### src/rtl/bus_pkg.sv
// Shared types for the two-core MSI snoop bus: bus operations, MSI states,
// FSM encodings and the snoop hit / next-state rules.
package bus_pkg;

  typedef enum logic [1:0] {
    BUS_RD   = 2'b00,
    BUS_UPGR = 2'b01,
    BUS_RDX  = 2'b10,
    BUS_NON  = 2'b11
  } bus_op_t;

  typedef enum logic [1:0] {
    MSI_I = 2'b00,
    MSI_S = 2'b01,
    MSI_M = 2'b10
  } msi_t;

  localparam logic [1:0] L2_HIT = 2'b10;

  typedef enum logic [1:0] {
    R_IDLE = 2'b00,
    R_REQ  = 2'b01,
    R_RESP = 2'b10
  } req_state_t;

  typedef enum logic [1:0] {
    S_IDLE = 2'b00,
    S_ACT  = 2'b01,
    S_UPD  = 2'b10
  } snp_state_t;

  typedef struct packed {
    logic       valid;
    logic [1:0] state;
  } msi_upd_t;

  // A valid local copy supplies data to a peer read; an upgrade never needs it.
  function automatic logic snoop_hits(bus_op_t op, logic [1:0] st);
    return ((op == BUS_RD) || (op == BUS_RDX)) && ((st == MSI_M) || (st == MSI_S));
  endfunction

  function automatic msi_upd_t msi_next(bus_op_t op, logic [1:0] st);
    msi_upd_t u;
    u = '{valid: 1'b0, state: MSI_I};
    if (op == BUS_RDX)                        u = '{valid: 1'b1, state: MSI_I};
    else if ((op == BUS_RD) && (st == MSI_M))   u = '{valid: 1'b1, state: MSI_S};
    else if ((op == BUS_UPGR) && (st == MSI_S)) u = '{valid: 1'b1, state: MSI_I};
    return u;
  endfunction

endpackage

### src/rtl/l1_bus_agent_if.sv
// Bus-side bundle between an L1 agent (master) and the snoop bus controller (slave).
interface l1_bus_agent_if #(
  parameter int ADDR_W = 32,
  parameter int DATA_W = 32
);
  logic              req_core;
  logic              stall_core;
  logic [1:0]        bus_op_out;
  logic [ADDR_W-1:0] bus_addr_out;
  logic              grant;
  logic [DATA_W-1:0] bus_data_in;
  logic              peer_hit_in;
  logic [1:0]        l2_hit_in;
  logic [1:0]        snoop_op_in;
  logic [ADDR_W-1:0] snoop_addr_in;
  logic              snoop_hit_out;
  logic [DATA_W-1:0] snoop_data_out;

  modport master (
    output req_core, stall_core, bus_op_out, bus_addr_out, snoop_hit_out, snoop_data_out,
    input  grant, bus_data_in, peer_hit_in, l2_hit_in, snoop_op_in, snoop_addr_in
  );

  modport slave (
    input  req_core, stall_core, bus_op_out, bus_addr_out, snoop_hit_out, snoop_data_out,
    output grant, bus_data_in, peer_hit_in, l2_hit_in, snoop_op_in, snoop_addr_in
  );
endinterface

### src/rtl/bus_snoop_responder.sv
// Snooper side of the L1 agent: answers a forwarded peer operation and issues
// the MSI state write once that peer transaction ends. reset is active-low.
module bus_snoop_responder
  import bus_pkg::*;
#(
  parameter int ADDR_W = 32,
  parameter int DATA_W = 32
) (
  input  logic              clk,
  input  logic              reset,
  input  logic [1:0]        snoop_op_in,
  input  logic [ADDR_W-1:0] snoop_addr_in,
  input  logic [1:0]        lkp_state,
  input  logic [DATA_W-1:0] lkp_data,
  output logic              snoop_hit_out,
  output logic [DATA_W-1:0] snoop_data_out,
  output logic              upd_valid,
  output logic [ADDR_W-1:0] upd_addr,
  output logic [1:0]        upd_state
);

  snp_state_t        snp_state_q, snp_state_d;
  bus_op_t           cap_op_q, cap_op_d;
  logic [ADDR_W-1:0] cap_addr_q, cap_addr_d;
  logic [1:0]        cap_state_q, cap_state_d;
  logic [DATA_W-1:0] cap_data_q, cap_data_d;

  logic     snoop_live;
  logic     same_txn;
  logic     capture;
  bus_op_t  live_op;
  msi_upd_t upd;

  always_ff @(posedge clk or negedge reset) begin
    if (!reset) begin
      snp_state_q <= S_IDLE;
      cap_op_q    <= BUS_NON;
      cap_addr_q  <= '0;
      cap_state_q <= MSI_I;
      cap_data_q  <= '0;
    end else begin
      snp_state_q <= snp_state_d;
      cap_op_q    <= cap_op_d;
      cap_addr_q  <= cap_addr_d;
      cap_state_q <= cap_state_d;
      cap_data_q  <= cap_data_d;
    end
  end

  always_comb begin
    snp_state_d    = snp_state_q;
    cap_op_d       = cap_op_q;
    cap_addr_d     = cap_addr_q;
    cap_state_d    = cap_state_q;
    cap_data_d     = cap_data_q;
    snoop_hit_out  = 1'b0;
    snoop_data_out = '0;
    upd_valid      = 1'b0;
    upd_addr       = '0;
    upd_state      = MSI_I;
    capture        = 1'b0;

    live_op    = bus_op_t'(snoop_op_in);
    snoop_live = (live_op != BUS_NON);
    same_txn   = snoop_live && (live_op == cap_op_q) && (snoop_addr_in == cap_addr_q);
    upd        = msi_next(cap_op_q, cap_state_q);

    unique case (snp_state_q)
      S_IDLE: capture = snoop_live;
      S_ACT: begin
        // Held snapshot keeps the answer stable while the peer stalls on the bus.
        if (same_txn) begin
          snoop_hit_out  = snoop_hits(cap_op_q, cap_state_q);
          snoop_data_out = snoop_hit_out ? cap_data_q : '0;
        end else begin
          snp_state_d = S_UPD;
        end
      end
      S_UPD: begin
        upd_valid = upd.valid;
        if (upd.valid) begin
          upd_addr  = cap_addr_q;
          upd_state = upd.state;
        end
        capture = snoop_live;
        if (!snoop_live) snp_state_d = S_IDLE;
      end
      default: snp_state_d = S_IDLE;
    endcase

    if (capture) begin
      cap_op_d       = live_op;
      cap_addr_d     = snoop_addr_in;
      cap_state_d    = lkp_state;
      cap_data_d     = lkp_data;
      snp_state_d    = S_ACT;
      snoop_hit_out  = snoop_hits(live_op, lkp_state);
      snoop_data_out = snoop_hit_out ? lkp_data : '0;
    end

    // The capture-cycle answer is combinational, so it must be masked in reset too.
    if (!reset) begin
      snoop_hit_out  = 1'b0;
      snoop_data_out = '0;
    end
  end

endmodule

### src/rtl/l1_bus_agent.sv
// Per-core L1 agent on the two-core MSI snoop bus: requester FSM plus the snoop
// responder. reset is asynchronous and active-low.
module l1_bus_agent
  import bus_pkg::*;
#(
  parameter int ADDR_W    = 32,
  parameter int DATA_W    = 32,
  parameter int RETRY_MAX = 15
) (
  input  logic              clk,
  input  logic              reset,
  input  logic              cpu_req_valid,
  input  logic [1:0]        cpu_req_op,
  input  logic [ADDR_W-1:0] cpu_req_addr,
  output logic              cpu_req_ready,
  output logic              cpu_resp_valid,
  output logic [DATA_W-1:0] cpu_resp_data,
  output logic [1:0]        cpu_resp_state,
  output logic              cpu_resp_err,
  l1_bus_agent_if.master    bus,
  output logic [ADDR_W-1:0] lkp_addr,
  input  logic [1:0]        lkp_state,
  input  logic [DATA_W-1:0] lkp_data,
  output logic              upd_valid,
  output logic [ADDR_W-1:0] upd_addr,
  output logic [1:0]        upd_state
);

  localparam int RETRY_W = $clog2(RETRY_MAX + 1);

  req_state_t         req_state_q, req_state_d;
  bus_op_t            op_q, op_d;
  logic [ADDR_W-1:0]  addr_q, addr_d;
  logic [RETRY_W-1:0] retry_q, retry_d;
  logic [DATA_W-1:0]  resp_data_q, resp_data_d;
  logic [1:0]         resp_state_q, resp_state_d;
  logic               resp_err_q, resp_err_d;

  logic data_src;
  logic upgr_killed;

  assign lkp_addr = bus.snoop_addr_in;

  bus_snoop_responder #(
    .ADDR_W (ADDR_W),
    .DATA_W (DATA_W)
  ) u_snoop (
    .clk            (clk),
    .reset          (reset),
    .snoop_op_in    (bus.snoop_op_in),
    .snoop_addr_in  (bus.snoop_addr_in),
    .lkp_state      (lkp_state),
    .lkp_data       (lkp_data),
    .snoop_hit_out  (bus.snoop_hit_out),
    .snoop_data_out (bus.snoop_data_out),
    .upd_valid      (upd_valid),
    .upd_addr       (upd_addr),
    .upd_state      (upd_state)
  );

  // NOTE: non-blocking assignments so every flop samples pre-edge values regardless of block order.
  always_ff @(posedge clk or negedge reset) begin
    if (!reset) begin
      req_state_q  <= R_IDLE;
      op_q         <= BUS_NON;
      addr_q       <= '0;
      retry_q      <= '0;
      resp_data_q  <= '0;
      resp_state_q <= MSI_I;
      resp_err_q   <= 1'b0;
    end else begin
      req_state_q  <= req_state_d;
      op_q         <= op_d;
      addr_q       <= addr_d;
      retry_q      <= retry_d;
      resp_data_q  <= resp_data_d;
      resp_state_q <= resp_state_d;
      resp_err_q   <= resp_err_d;
    end
  end

  // A peer upgrade/RdX ending on our line leaves no S copy to upgrade.
  assign upgr_killed = upd_valid && (upd_state == MSI_I) && (upd_addr == addr_q) &&
                       (op_q == BUS_UPGR);
  assign data_src    = bus.peer_hit_in || (bus.l2_hit_in == L2_HIT);

  // NOTE: every output and next-state value gets a default first, so no path infers a latch.
  always_comb begin
    req_state_d    = req_state_q;
    op_d           = op_q;
    addr_d         = addr_q;
    retry_d        = retry_q;
    resp_data_d    = resp_data_q;
    resp_state_d   = resp_state_q;
    resp_err_d     = resp_err_q;
    cpu_req_ready  = 1'b0;
    cpu_resp_valid = 1'b0;
    cpu_resp_data  = '0;
    cpu_resp_state = MSI_I;
    cpu_resp_err   = 1'b0;
    bus.req_core     = 1'b0;
    bus.stall_core   = 1'b0;
    bus.bus_op_out   = BUS_NON;
    bus.bus_addr_out = '0;

    unique case (req_state_q)
      R_IDLE: begin
        cpu_req_ready = 1'b1;
        if (cpu_req_valid && (cpu_req_op != BUS_NON)) begin
          op_d        = bus_op_t'(cpu_req_op);
          addr_d      = cpu_req_addr;
          retry_d     = '0;
          req_state_d = R_REQ;
        end
      end
      R_REQ: begin
        bus.req_core     = 1'b1;
        bus.stall_core   = 1'b1;
        bus.bus_op_out   = op_q;
        bus.bus_addr_out = addr_q;
        if (bus.grant && (op_q == BUS_UPGR)) begin
          resp_data_d  = '0;
          resp_state_d = MSI_M;
          resp_err_d   = 1'b0;
          req_state_d  = R_RESP;
        end else if (bus.grant && data_src) begin
          resp_data_d  = bus.bus_data_in;
          resp_state_d = (op_q == BUS_RD) ? MSI_S : MSI_M;
          resp_err_d   = 1'b0;
          req_state_d  = R_RESP;
        end else begin
          if (bus.grant) begin
            retry_d = retry_q + 1'b1;
            if (retry_q == RETRY_W'(RETRY_MAX - 1)) begin
              resp_data_d  = '0;
              resp_state_d = MSI_I;
              resp_err_d   = 1'b1;
              req_state_d  = R_RESP;
            end
          end
          if ((req_state_d == R_REQ) && upgr_killed) op_d = BUS_RDX;
        end
      end
      R_RESP: begin
        cpu_resp_valid = 1'b1;
        cpu_resp_data  = resp_data_q;
        cpu_resp_state = resp_state_q;
        cpu_resp_err   = resp_err_q;
        req_state_d    = R_IDLE;
      end
      default: req_state_d = R_IDLE;
    endcase
  end

endmodule

### src/flat_wrapper.sv
// flat-port wrapper written by rule: the top's interface ports become plain ports
module l1_bus_agent_flat import bus_pkg::*;
#(
  parameter int ADDR_W    = 32,
  parameter int DATA_W    = 32,
  parameter int RETRY_MAX = 15
)
  (clk, reset, cpu_req_valid, cpu_req_op, cpu_req_addr, cpu_req_ready, cpu_resp_valid, cpu_resp_data, cpu_resp_state, cpu_resp_err, lkp_addr, lkp_state, lkp_data, upd_valid, upd_addr, upd_state, bus_req_core, bus_stall_core, bus_bus_op_out, bus_bus_addr_out, bus_snoop_hit_out, bus_snoop_data_out, bus_grant, bus_bus_data_in, bus_peer_hit_in, bus_l2_hit_in, bus_snoop_op_in, bus_snoop_addr_in);
  l1_bus_agent_if #(.ADDR_W(ADDR_W), .DATA_W(DATA_W)) bus_i ();
  input  logic clk;
  input  logic reset;
  input  logic cpu_req_valid;
  input  logic [1:0] cpu_req_op;
  input  logic [ADDR_W-1:0] cpu_req_addr;
  output logic cpu_req_ready;
  output logic cpu_resp_valid;
  output logic [DATA_W-1:0] cpu_resp_data;
  output logic [1:0] cpu_resp_state;
  output logic cpu_resp_err;
  output logic [ADDR_W-1:0] lkp_addr;
  input  logic [1:0] lkp_state;
  input  logic [DATA_W-1:0] lkp_data;
  output logic upd_valid;
  output logic [ADDR_W-1:0] upd_addr;
  output logic [1:0] upd_state;
  output wire logic [$bits(bus_i.req_core)-1:0] bus_req_core;
  output wire logic [$bits(bus_i.stall_core)-1:0] bus_stall_core;
  output wire logic [$bits(bus_i.bus_op_out)-1:0] bus_bus_op_out;
  output wire logic [$bits(bus_i.bus_addr_out)-1:0] bus_bus_addr_out;
  output wire logic [$bits(bus_i.snoop_hit_out)-1:0] bus_snoop_hit_out;
  output wire logic [$bits(bus_i.snoop_data_out)-1:0] bus_snoop_data_out;
  input wire logic [$bits(bus_i.grant)-1:0] bus_grant;
  input wire logic [$bits(bus_i.bus_data_in)-1:0] bus_bus_data_in;
  input wire logic [$bits(bus_i.peer_hit_in)-1:0] bus_peer_hit_in;
  input wire logic [$bits(bus_i.l2_hit_in)-1:0] bus_l2_hit_in;
  input wire logic [$bits(bus_i.snoop_op_in)-1:0] bus_snoop_op_in;
  input wire logic [$bits(bus_i.snoop_addr_in)-1:0] bus_snoop_addr_in;
  assign bus_req_core = bus_i.req_core;
  assign bus_stall_core = bus_i.stall_core;
  assign bus_bus_op_out = bus_i.bus_op_out;
  assign bus_bus_addr_out = bus_i.bus_addr_out;
  assign bus_snoop_hit_out = bus_i.snoop_hit_out;
  assign bus_snoop_data_out = bus_i.snoop_data_out;
  assign bus_i.grant = bus_grant;
  assign bus_i.bus_data_in = bus_bus_data_in;
  assign bus_i.peer_hit_in = bus_peer_hit_in;
  assign bus_i.l2_hit_in = bus_l2_hit_in;
  assign bus_i.snoop_op_in = bus_snoop_op_in;
  assign bus_i.snoop_addr_in = bus_snoop_addr_in;
  l1_bus_agent #(.ADDR_W(ADDR_W), .DATA_W(DATA_W), .RETRY_MAX(RETRY_MAX)) u_core (.clk(clk), .reset(reset), .cpu_req_valid(cpu_req_valid), .cpu_req_op(cpu_req_op), .cpu_req_addr(cpu_req_addr), .cpu_req_ready(cpu_req_ready), .cpu_resp_valid(cpu_resp_valid), .cpu_resp_data(cpu_resp_data), .cpu_resp_state(cpu_resp_state), .cpu_resp_err(cpu_resp_err), .bus(bus_i), .lkp_addr(lkp_addr), .lkp_state(lkp_state), .lkp_data(lkp_data), .upd_valid(upd_valid), .upd_addr(upd_addr), .upd_state(upd_state));
endmodule
### config.mk
export PLATFORM = asap7
export DESIGN_NAME = l1_bus_agent_flat
export DESIGN_NICKNAME = d
export VERILOG_FILES = /design/src/rtl/bus_pkg.sv /design/src/rtl/l1_bus_agent_if.sv /design/src/rtl/bus_snoop_responder.sv /design/src/rtl/l1_bus_agent.sv /design/src/flat_wrapper.sv
export SDC_FILE = /design/constraint.sdc
export NUM_CORES = 1
export LEC_CHECK = 0
export BUFFER_PORTS_ARGS = -buffer_cell BUFx2_ASAP7_75t_R
export CELL_PAD_IN_SITES_DETAIL_PLACEMENT = 0
export CELL_PAD_IN_SITES_GLOBAL_PLACEMENT = 1
export CORE_UTILIZATION = 41
export CORNER = TC
export DETAILED_ROUTE_END_ITERATION = 8
export GPL_TIMING_DRIVEN = 0
export PLACE_DENSITY_LB_ADDON = 0.1
export SLEW_MARGIN = 20
export SYNTH_ARGS = -nofsm -noshare
export SYNTH_HDL_FRONTEND = slang
export SYNTH_SLANG_ARGS = --single-unit
### constraint.sdc
# times in ps, capacitances in fF
create_clock -name clk -period 501 [get_ports clk]
set_input_delay 25.05 -clock clk [delete_from_list [all_inputs] [get_ports clk]]
set_output_delay 25.05 -clock clk [all_outputs]
set_load 5 [all_outputs]
==> results of run 1 <==
==> metal layers <==
layer | vias up | part of all wire | track usage
M7 | - | 0 | 0
M6 | 0 | 0 | 0
M5 | 0 | 0.041 | 0.0333
M4 | 187 | 0.11 | 0.0440
M3 | 873 | 0.48 | 0.249
M2 | 6712 | 0.36 | 0.270
M1 | 4832 | - | -
==> cells by family after synthesis <==
| kind of cell | Yosys count | share of synthesized area |
|---|---|---|
| compound gates | 230 | 0.181 |
| xor+xnor | 44 | 0.0541 |
| buf+inv | 217 | 0.0967 |
| flops | 145 | 0.421 |
| other cells | 2 | 0.000670 |
| simple gates | 354 | 0.246 |
==> worst min path at each step <==
stage	endpoint	startpoint	slack [ps]
5_1_grt	u_core.resp_data_q[8]	bus_bus_data_in[8]	0.3
3_3_place_gp	u_core.addr_q[11]	cpu_req_addr[11]	50
2_1_floorplan	u_core.op_q[0]	reset	-2
6_report	u_core.u_snoop.cap_addr_q[3]	bus_snoop_addr_in[3]	4
4_1_cts	u_core.resp_data_q[1]	bus_bus_data_in[1]	-29
3_5_place_dp	u_core.addr_q[28]	reset	27
==> metrics by stage <==
| stage | worst slack (ps) | instance area, sq um |
|---|---|---|
| final | 11.7 | 199 |
| after global routing | -3.20 | 199 |
| after floorplan | 102 | 137 |
| after CTS | -0.144 | 193 |
| after detailed placement | 57.0 | 164 |
| after global placement | -19.7 | 163 |
==> power groups by stage <==
stage / Combinational, W / Sequential, W / Clock [W]
3_3_place_gp: 0.000702 / 0.000579 / 0
6_report: 0.000819 / 0.000570 / 0.000316
5_1_grt: 0.000853 / 0.000577 / 0.000329
3_5_place_dp: 0.000708 / 0.000579 / 0
2_1_floorplan: 0.000558 / 0.000559 / 0
4_1_cts: 0.000805 / 0.000570 / 0.000319
==> registers in the layout, indices dropped and copies added, names as in the netlist <==
| signal | flops |
|---|---|
| u_core.resp_err_q | 1 |
| u_core.req_state_q | 2 |
| u_core.u_snoop.cap_data_q | 32 |
| u_core.addr_q | 32 |
| u_core.u_snoop.cap_addr_q | 32 |
| u_core.u_snoop.cap_state_q | 2 |
| u_core.u_snoop.cap_op_q | 2 |
| u_core.retry_q | 4 |
| u_core.op_q | 2 |
| u_core.resp_data_q | 32 |
| u_core.resp_state_q | 2 |
| u_core.u_snoop.snp_state_q | 2 |
==> what timing repair did <==
action,in CTS,in global routing
setup buffers,4,2
hold endpoints to repair,281,27
hold buffers,325,44
resized for setup,4,86
pin swaps,0,1
gates cloned,0,1
endpoints found under the setup margin,33,29
==> tightest hold or removal path: stages <==
cell and delay, ps:
BUFx2 15, BUFx2 22, BUFx2 21, AO21x1 20
==> placed cells by master (no fill, tap or decap), types with 4 or more instances in the layout <==
| master | netlist | routed |
|---|---|---|
| AND5x1 | 4 | 4 |
| AOI22x1 | 6 | 6 |
| OR5x1 | 4 | 4 |
| OA21x2 | 7 | 7 |
| AO22x1 | 37 | 37 |
| BUFx6f | 1 | 29 |
| BUFx2 | 92 | 741 |
| OR4x1 | 6 | 6 |
| BUFx10 | 0 | 17 |
| AO21x1 | 141 | 141 |
| INVx3 | 0 | 5 |
| XOR2x2 | 41 | 41 |
| OAI21x1 | 11 | 11 |
| INVx1 | 114 | 113 |
| BUFx3 | 7 | 17 |
| AND3x1 | 85 | 85 |
| OR3x1 | 16 | 16 |
| TIEHIx1 | 1 | 145 |
| AND4x1 | 27 | 27 |
| DFFASRHQNx1 | 145 | 145 |
| AND2x2 | 63 | 63 |
| AOI21x1 | 7 | 7 |
| AO32x1 | 8 | 8 |
| NOR2x1 | 132 | 132 |
| NAND2x1 | 11 | 11 |
==> Yosys cell counts, types with 2 or more instances <==
cell type | number | area (sq um)
OA21x2 | 7 | 0.714
OR3x1 | 16 | 1.40
XOR2x2 | 41 | 6.58
BUFx3 | 7 | 0.612
AND2x2 | 63 | 5.51
INVx1 | 114 | 4.99
BUFx2 | 92 | 6.71
OA211x2 | 3 | 0.350
NAND3x1 | 2 | 0.321
NAND2x1 | 11 | 0.962
DFFASRHQNx1 | 145 | 55.0
OR5x1 | 4 | 0.467
XNOR2x2 | 3 | 0.481
AO22x1 | 37 | 4.86
INVx2 | 3 | 0.175
AO221x1 | 3 | 0.437
AO21x2 | 2 | 0.204
AOI21x1 | 7 | 0.816
AND5x1 | 4 | 0.467
AND4x1 | 27 | 2.76
AND3x1 | 85 | 7.44
AOI22x1 | 6 | 0.875
OR4x1 | 6 | 0.612
NOR2x1 | 132 | 11.5
OAI21x1 | 11 | 1.28
AO32x1 | 8 | 0.933
AO21x1 | 141 | 12.3
==> layout make-up <==
cell class | instances | area [sq um]
multi-input combinational | 628 | 62.9
clock inverter | 8 | 0.656
timing repair buffer | 690 | 53.1
clock buffer | 22 | 4.17
buffer | 100 | 7.68
tie | 146 | 6.39
inverter | 117 | 5.19
sequential | 145 | 55.0
tap | 130 | 3.79
fill | 1840 | 113
==> run_results.csv, run 1 <==
group,metric,value,unit
detailed_routing,wl,4010,um
critical_path,cp-startpoint,"u_core.u_snoop.cap_addr_q[1]",
detailed_routing,via_per_inst,6.35,
yosys,synthFlopType,"DFFASRHQNx1",
die,chipHeight,19.8,um
critical_path,reg2reg_to,"u_core.op_q[1]",
power,power.leakage,159,nW
cts,clk_latency,87,ps
yosys,synth_cell_type_count,39,
cells_and_area,post-route-util,0.638,
die,die_area,394,sq um
timing,relSlewSlack,0.629,
timing,drv_slew,0,
yosys,ys_warn_count,1,
cells_and_area,antennaDiodeCount,0,
cells_and_area,finalNonFillerCells,1986,
critical_path,arrival,464,ps
detailed_routing,ant_nets,0,
hold_path,min_path_type,"primary input to register",
grt,grt_pass1_vias,11920,
critical_path,slowest_delay,65,ps
grt,grt_overflow,0,
detailed_routing,dr.pass1.iters,4,
timing,setup_violations,0,
cts,cts_tree,"built",
power,power,0.00170,W
power,p_seq_frac,0.334,
cells_and_area,finalNetCount,1986,
timing,rsz0062_at_grt,"true",
cells_and_area,area_growth,52.3,%
critical_path,path_buf_inv,3,
critical_path,crit_fanout,10,
critical_path,crit_path_frequent_cell,"AND4x1",
critical_path,cp-start-kind,"register",
power,intPower,0.00103,W
placement,finalWeightedCongestion,0.558,
yosys,netlist_area,131,sq um
placement,port_buffers,312,
power,p_per_area,8570,mW/mm^2
grt,grt_use_total,0.122,
yosys,syn_area_per_cell,0.132,sq um
placement,place_inst,1580,
critical_path,r2r_cells,10,
grt,grt_max_degree,68,
critical_path,r2r_start,"u_core.u_snoop.cap_state_q[0]",
timing,period_minus_slack,489,ps
cts,cts.sinks,145,
detailed_routing,m4_length,443,um
job,drv_cap,0,
cts,cts-root-buf,"BUFx4",
die,io_pins,314,
detailed_routing,m2Wirelength,1460,um
timing,period_share,0.977,
power,combinationalPowerShare,0.481,
cells_and_area,layout-drive-gt1-share,0.512,
hold_path,hold_depth,4,
critical_path,worstPathCellList,"XOR2x2 > AND4x1 > AND5x1 > AND4x1 > AND4x1 > NAND3x1 > INVx3 > BUFx6f > AO22x1 > AND2x2 > BUFx6f",
detailed_routing,wl_per_cell,2.02,um
timing,fmax,2040,MHz
die,die_w,19.8,um
detailed_routing,via_count,12604,
critical_path,endpoint,"bus_snoop_data_out[13]",
yosys,synth-seq-cells,145,
detailed_routing,m3_length,1940,um
cts,clkSlewWorstSetupHoldPaths,16,ps
timing,fin_setup_tns,0,ps
die,initial_core_util,0.419,
grt,grt_pass1_wl,6060,um
critical_path,crit_cells,11,
timing,hold_viol_final,0,
power,irDropWorstVdd,2.58,mV
timing,fin_hold_ws,3.82,ps
cts,clock_path_buffers,2,
critical_path,crit_required,476,ps
cts,numCtsBuffers,17,
critical_path,cp_top_family,"simple AND/OR/NAND/NOR gates",
placement,hpwl,2890,um
yosys,syn_inst,992,
detailed_routing,post-route-drc-count,0,
timing,tightest_slew,119,ps
power,p_sw,0.000679,W
status,status,"finished, final reports clean",
detailed_routing,first_iter_violations,347,
cts,cts.htree.levels,4,
critical_path,critPathKind,"register to primary output",
power,switching_share,0.398,
die,rows,65,
critical_path,critPathCaptureType,"primary output",
critical_path,ff2ff_setup_slack,57,ps
timing,finalClockSkew,6.40,ps
yosys,ys_seq_area_frac,0.421,
power,power.share.clock,0.185,
die,core,312,sq um
yosys,async_flop_share,1.00,
critical_path,cp_slowest_cell,"DFFASRHQNx1",
Note: power is estimated with default switching activity, not from simulation.
==> run 2: changes to the inputs <==
--- a/config.mk
+++ b/config.mk
@@ -11,9 +11,10 @@
 export CORE_UTILIZATION = 41
 export CORNER = TC
 export DETAILED_ROUTE_END_ITERATION = 8
-export GPL_TIMING_DRIVEN = 0
 export PLACE_DENSITY_LB_ADDON = 0.1
 export SLEW_MARGIN = 20
 export SYNTH_ARGS = -nofsm -noshare
 export SYNTH_HDL_FRONTEND = slang
+export SYNTH_HIERARCHICAL = 1
+export SYNTH_MINIMUM_KEEP_SIZE = 0
 export SYNTH_SLANG_ARGS = --single-unit
==> run_results.csv, run 2 <==
group,metric,value,unit
status,status,"finished, final reports clean",
timing,rsz0062_at_grt,"false",
critical_path,crit_required,476,ps
cts,cts_resized,0,
detailed_routing,wl_per_cell,2.16,um
detailed_routing,wl,3900,um
power,irDropWorstVdd,3.44,mV
cts,cts.htree.levels,4,
detailed_routing,via_per_inst,6.62,
hold_path,hold_depth,4,
die,io_pins,314,
critical_path,critPathKind,"register to primary output",
cells_and_area,layout_common_cells,"634 x BUFx2, 145 x DFFASRHQNx1, 145 x TIEHIx1, 105 x AO21x1, 101 x NOR2x1",
timing,finalClockSkew,6.37,ps
die,core,319,sq um
critical_path,r2r_cells,10,
detailed_routing,ant_nets,0,
hold_path,min_path_type,"primary input to register",
yosys,synthTopCellsByArea,"DFFASRHQNx1 42%, AO21x1 7.0%, NOR2x1 6.7%, XOR2x2 6.7%, AND5x1 6.2%",
yosys,ys_warn_count,34,
cells_and_area,layout-drive-gt1-share,0.539,
cells_and_area,layout_commonest_cell,"BUFx2",
detailed_routing,m2Wirelength,1470,um
detailed_routing,via_count,11916,
timing,tightest_slew,243,ps
timing,period_minus_slack,468,ps
timing,period_share,0.935,
die,initial_core_util,0.414,
critical_path,arrival,443,ps
detailed_routing,dr.pass1.iters,4,
yosys,netlist_area,132,sq um
timing,relSlewSlack,0.239,
job,drv_cap,0,
grt,grt_use_total,0.117,
critical_path,ff2ff_setup_slack,53,ps
cts,cts.sinks,145,
timing,fmax,2130,MHz
detailed_routing,top_layer_used,"M5",
yosys,synth.most_common_cell,"DFFASRHQNx1",
grt,grt_max_degree,69,
cells_and_area,fill_cells,1876,
yosys,synth_commonest_cells,"145 x DFFASRHQNx1, 106 x AO21x1, 101 x NOR2x1",
power,p_per_area,8900,mW/mm^2
critical_path,critPathCaptureType,"primary output",
cells_and_area,finalNetCount,1799,
yosys,synth-seq-cells,145,
yosys,synth_top_area_frac,0.417,
die,rows,66,
detailed_routing,first_iter_violations,222,
yosys,syn_inst,961,
die,die_area,398,sq um
timing,setup_violations,0,
placement,finalWeightedCongestion,0.559,
yosys,async_flop_share,1.00,
placement,place_inst,1449,
yosys,synth_cell_type_count,41,
cts,clkSlewWorstSetupHoldPaths,18,ps
placement,port_buffers,312,
die,chipHeight,19.9,um
detailed_routing,m4_length,426,um
die,die_w,19.9,um
cells_and_area,area_growth,40.6,%
timing,fin_hold_ws,5.99,ps
detailed_routing,m3_length,1840,um
cts,numCtsBuffers,17,
power,power,0.00165,W
cts,cts-root-buf,"BUFx4",
yosys,synth_top_cell_by_area,"DFFASRHQNx1",
cts,clock_path_buffers,2,
critical_path,cp-start-kind,"register",
critical_path,crit_fanout,34,
critical_path,cp-startpoint,"u_core/u_snoop/cap_addr_q[30]",
cts,postCtsSetupBuffers,0,
grt,grt_overflow,0,
grt,grt_pass1_wl,5820,um
cells_and_area,finalNonFillerCells,1801,
hold_path,min-delay-start,"bus_snoop_addr_in[6]",
yosys,synthFlopType,"DFFASRHQNx1",
cts,clk_latency,86,ps
critical_path,r2r_start,"u_core/u_snoop/cap_op_q[1]",
yosys,ys_seq_area_frac,0.417,
power,power.leakage,142,nW
grt,grt_pass1_vias,11151,
cells_and_area,antennaDiodeCount,0,
detailed_routing,post-route-drc-count,0,
critical_path,reg2reg_to,"u_core/op_q[1]",
hold_path,whs_endpoint,"u_core/u_snoop/cap_addr_q[6]",
placement,hpwl,2620,um
timing,hold_viol_final,0,
yosys,syn_area_per_cell,0.137,sq um
timing,fin_setup_tns,0,ps
cts,cts_tree,"built",
timing,drv_slew,0,
[run 2: cell count changes after synthesis, sizes merged, moves of 16 or more]
cell / change
AND5: +69
OA21: +60
AND3: -45
AO21: -37
AO22: -36
NAND2: +36
INV: -32
NOR2: -31
XOR2: +16
[run 2: logic make-up after synthesis]
group           after synthesis  synth area share
compound gates              197             0.148
buf+inv                     196            0.0966
xor+xnor                     60            0.0731
other cells                   3          0.000994
simple gates                360             0.265
flops                       145             0.417
[run 2: how the worst max path moves through the flow]
stage / endpoint / slack (ps) / cells past startpoint
2_1_floorplan: u_core/op_q[1] / 63 / 11
3_3_place_gp: u_core/op_q[1] / 76 / 10
3_5_place_dp: u_core/op_q[1] / 68 / 10
4_1_cts: bus_snoop_hit_out / 35 / 6
5_1_grt: bus_snoop_hit_out / 20 / 6
6_report: bus_snoop_hit_out / 33 / 6
[run 2: per-stage QoR]
stage	instance area (sq um)	setup slack (ps)	utilization
6_report	186	32.5	0.583
5_1_grt	186	20.2	0.583
4_1_cts	184	34.8	0.577
3_5_place_dp	157	67.5	0.494
3_3_place_gp	157	76.2	0.494
2_1_floorplan	138	63.1	-
[run 2: repair_timing]
action	in CTS	in global routing
endpoints found under the setup margin	0	0
endpoints found under the hold margin	164	16
hold buffers	297	25
[run 2: critical path, stage by stage (launching register included)]
cell	delay (ps)
DFFASRHQNx1	75
XOR2x2	41
AND4x1	34
AND4x2	82
AND5x1	58
OA21x2	23
BUFx2	29
[run 2: power by group]
group | switching (W) | internal, W
clock network | 0.000142 | 0.000176
logic | 0.000408 | 0.000363
registers | 0.000110 | 0.000452
[run 2: area by class of cell]
cell class                 instances  area [sq um]  share of cell area
clock inverter                     8         0.656             0.00354
tie                              146          6.39              0.0344
tap                              132          3.85              0.0207
sequential                       145          55.0               0.296
multi-input combinational        617          64.1               0.346
clock buffer                      22          4.17              0.0225
timing repair buffer             646          47.7               0.257
inverter                          85          3.76              0.0203
[run 2: routing by layer]
layer,vias to the layer above,GRT usage
M1,4460,-
M2,6474,0.271
M3,814,0.228
M4,168,0.0428
M5,0,0.0319
M6,0,0
M7,-,0
==> run 3: changes to the inputs <==
--- a/config.mk
+++ b/config.mk
@@ -6,15 +6,13 @@
 export NUM_CORES = 1
 export LEC_CHECK = 0
 export BUFFER_PORTS_ARGS = -buffer_cell BUFx2_ASAP7_75t_R
-export CELL_PAD_IN_SITES_DETAIL_PLACEMENT = 0
-export CELL_PAD_IN_SITES_GLOBAL_PLACEMENT = 1
-export CORE_UTILIZATION = 41
+export CELL_PAD_IN_SITES_DETAIL_PLACEMENT = 1
+export CELL_PAD_IN_SITES_GLOBAL_PLACEMENT = 2
+export CORE_UTILIZATION = 33
 export CORNER = TC
 export DETAILED_ROUTE_END_ITERATION = 8
 export PLACE_DENSITY_LB_ADDON = 0.1
 export SLEW_MARGIN = 20
 export SYNTH_ARGS = -nofsm -noshare
 export SYNTH_HDL_FRONTEND = slang
-export SYNTH_HIERARCHICAL = 1
-export SYNTH_MINIMUM_KEEP_SIZE = 0
 export SYNTH_SLANG_ARGS = --single-unit
==> run_results.csv, run 3 (synthesis results as in run 1) <==
group,metric,value,unit
critical_path,ff2ff_setup_slack,46,ps
grt,grt_max_degree,103,
detailed_routing,first_iter_violations,253,
detailed_routing,top_layer_used,"M5",
critical_path,worstPathCellList,"XOR2x2 > AND4x1 > AND5x1 > AND4x1 > AND4x1 > NAND3x1 > INVx2 > BUFx6f > AO22x1 > AND2x2 > BUFx2",
critical_path,crit_fanout,23,
job,drv_cap,0,
die,core,391,sq um
power,irDropWorstVdd,3.44,mV
critical_path,cp-start-kind,"register",
critical_path,r2r_start,"u_core.u_snoop.cap_op_q[1]",
detailed_routing,wl,4200,um
grt,grt_pass1_vias,11765,
timing,finalClockSkew,7.15,ps
grt,grt_use_total,0.104,
critical_path,arrival,458,ps
timing,drv_slew,0,
detailed_routing,via_count,12154,
critical_path,r2r_cells,9,
placement,pre_cts_ws,59.0,ps
critical_path,slowest_delay,64,ps
detailed_routing,ant_nets,0,
detailed_routing,m4_length,329,um
cts,cts_tree,"built",
timing,hold_viol_final,0,
cells_and_area,antennaDiodeCount,0,
critical_path,critPathKind,"register to primary output",
cells_and_area,layout-drive-gt1-share,0.490,
critical_path,cp-startpoint,"u_core.u_snoop.cap_addr_q[8]",
timing,period_share,0.963,
placement,hpwl,2910,um
critical_path,cp_slowest_cell,"DFFASRHQNx1",
cts,cts.htree.levels,4,
critical_path,reg2reg_to,"u_core.op_q[1]",
power,power,0.00170,W
hold_path,min_path_type,"primary input to register",
die,initial_core_util,0.334,
grt,grt_overflow,0,
timing,fin_hold_ws,4.73,ps
cells_and_area,fill_cells,2946,
cts,numCtsBuffers,17,
timing,tightest_slew,237,ps
timing,fmax,2070,MHz
detailed_routing,m3_length,2070,um
cells_and_area,layout_commonest_cell,"BUFx2",
die,die_area,479,sq um
die,die_w,21.9,um
detailed_routing,via_per_inst,6.33,
detailed_routing,post-route-drc-count,0,
timing,period_minus_slack,483,ps
cts,cts.sinks,145,
timing,setup_violations,0,
cts,cts-root-buf,"BUFx4",
cts,clk_latency,87,ps
cts,clock_path_buffers,2,
cells_and_area,post-route-util,0.491,
power,p_per_area,8860,mW/mm^2
critical_path,endpoint,"bus_snoop_data_out[6]",
cells_and_area,layout_common_cells,"680 x BUFx2, 145 x DFFASRHQNx1, 145 x TIEHIx1, 141 x AO21x1, 132 x NOR2x1",
die,chipHeight,21.9,um
timing,relSlewSlack,0.260,
critical_path,crit_path_frequent_cell,"AND4x1",
critical_path,crit_required,476,ps
power,power.leakage,146,nW
cts,clkSlewWorstSetupHoldPaths,17,ps
detailed_routing,m2Wirelength,1650,um
die,rows,73,
detailed_routing,wl_per_cell,2.18,um
timing,fin_ws,18.4,ps
placement,port_buffers,312,
status,status,"finished, final reports clean",
detailed_routing,dr.pass1.iters,3,
cells_and_area,area_growth,47.0,%
cells_and_area,finalNetCount,1903,
die,io_pins,314,
grt,grt_pass1_wl,6300,um
placement,finalWeightedCongestion,0.561,
critical_path,critPathCaptureType,"primary output",
[run 3: cell types whose count changed in the layout (fill, tap and decap cells not counted), sizes merged, moves of 13 or more]
cell and change:
INV +26, AO22 +36, XOR2 -16, BUF +69, AND5 -69, OA21 -60, AND4 +13, NOR2 +31
AO21 +37, OR3 +13, NAND2 -36, AND3 +45
[run 3: critical path, delay by kind of cell (launching register included)]
family | cells | cell delay (ps)
XOR/XNOR | 1 | 38
AND/OR/NAND/NOR | 6 | 174
AO/OA/AOI/OAI | 1 | 25
buffers and inverters | 3 | 63
flip-flops | 1 | 64
[run 3: layout make-up]
cell class | instances | area, sq um | area share
Clock inverter | 2 | 0.160 | 0.000836
Clock buffer | 30 | 5.09 | 0.0265
Inverter | 117 | 5.18 | 0.0270
Tap cell | 146 | 4.26 | 0.0222
Sequential cell | 145 | 55.0 | 0.286
Multi-Input combinational cell | 628 | 62.9 | 0.328
Timing Repair Buffer | 707 | 53.0 | 0.276
Tie cell | 146 | 6.39 | 0.0333
[run 3: metrics by stage]
step / cell area [sq um] / setup TNS, ps / instances
after floorplan: 137 / 0 / 1136
after CTS: 187 / 0 / 1867
after global placement: 159 / 0 / 1522
final: 192 / 0 / 1921
after detailed placement: 159 / 0 / 1522
after global routing: 192 / -0.791 / 1921
[run 3: metal layers]
metal	up-vias	track usage
M1	4668	-
M2	6730	0.228
M3	594	0.214
M4	162	0.0388
M5	0	0.0250
M6	0	0
M7	-	0
[run 3: repair_timing]
action | 4_1_cts | 5_1_grt
endpoints found under the hold margin | 201 | 67
resized for setup | 1 | 1
pin swaps | 0 | 1
hold buffers | 312 | 52
endpoints found under the setup margin | 23 | 6
setup buffers | 1 | 0
[run 3: how the worst min path moves through the flow]
stage | from | end | depth (start not counted)
after detailed placement | cpu_req_addr[17] | u_core.addr_q[17] | 2
after CTS | bus_bus_data_in[15] | u_core.resp_data_q[15] | 3
after global placement | cpu_req_addr[27] | u_core.addr_q[27] | 2
final | bus_bus_data_in[22] | u_core.resp_data_q[22] | 5
after floorplan | reset | u_core.op_q[0] | 0
after global routing | bus_bus_data_in[26] | u_core.resp_data_q[26] | 5
[run 3: report_power, final]
group	total, W	leakage (nW)	switching, W	internal (W)
logic	0.000794	115	0.000422	0.000372
clock network	0.000333	7.43	0.000131	0.000202
registers	0.000574	24.1	0.000114	0.000460
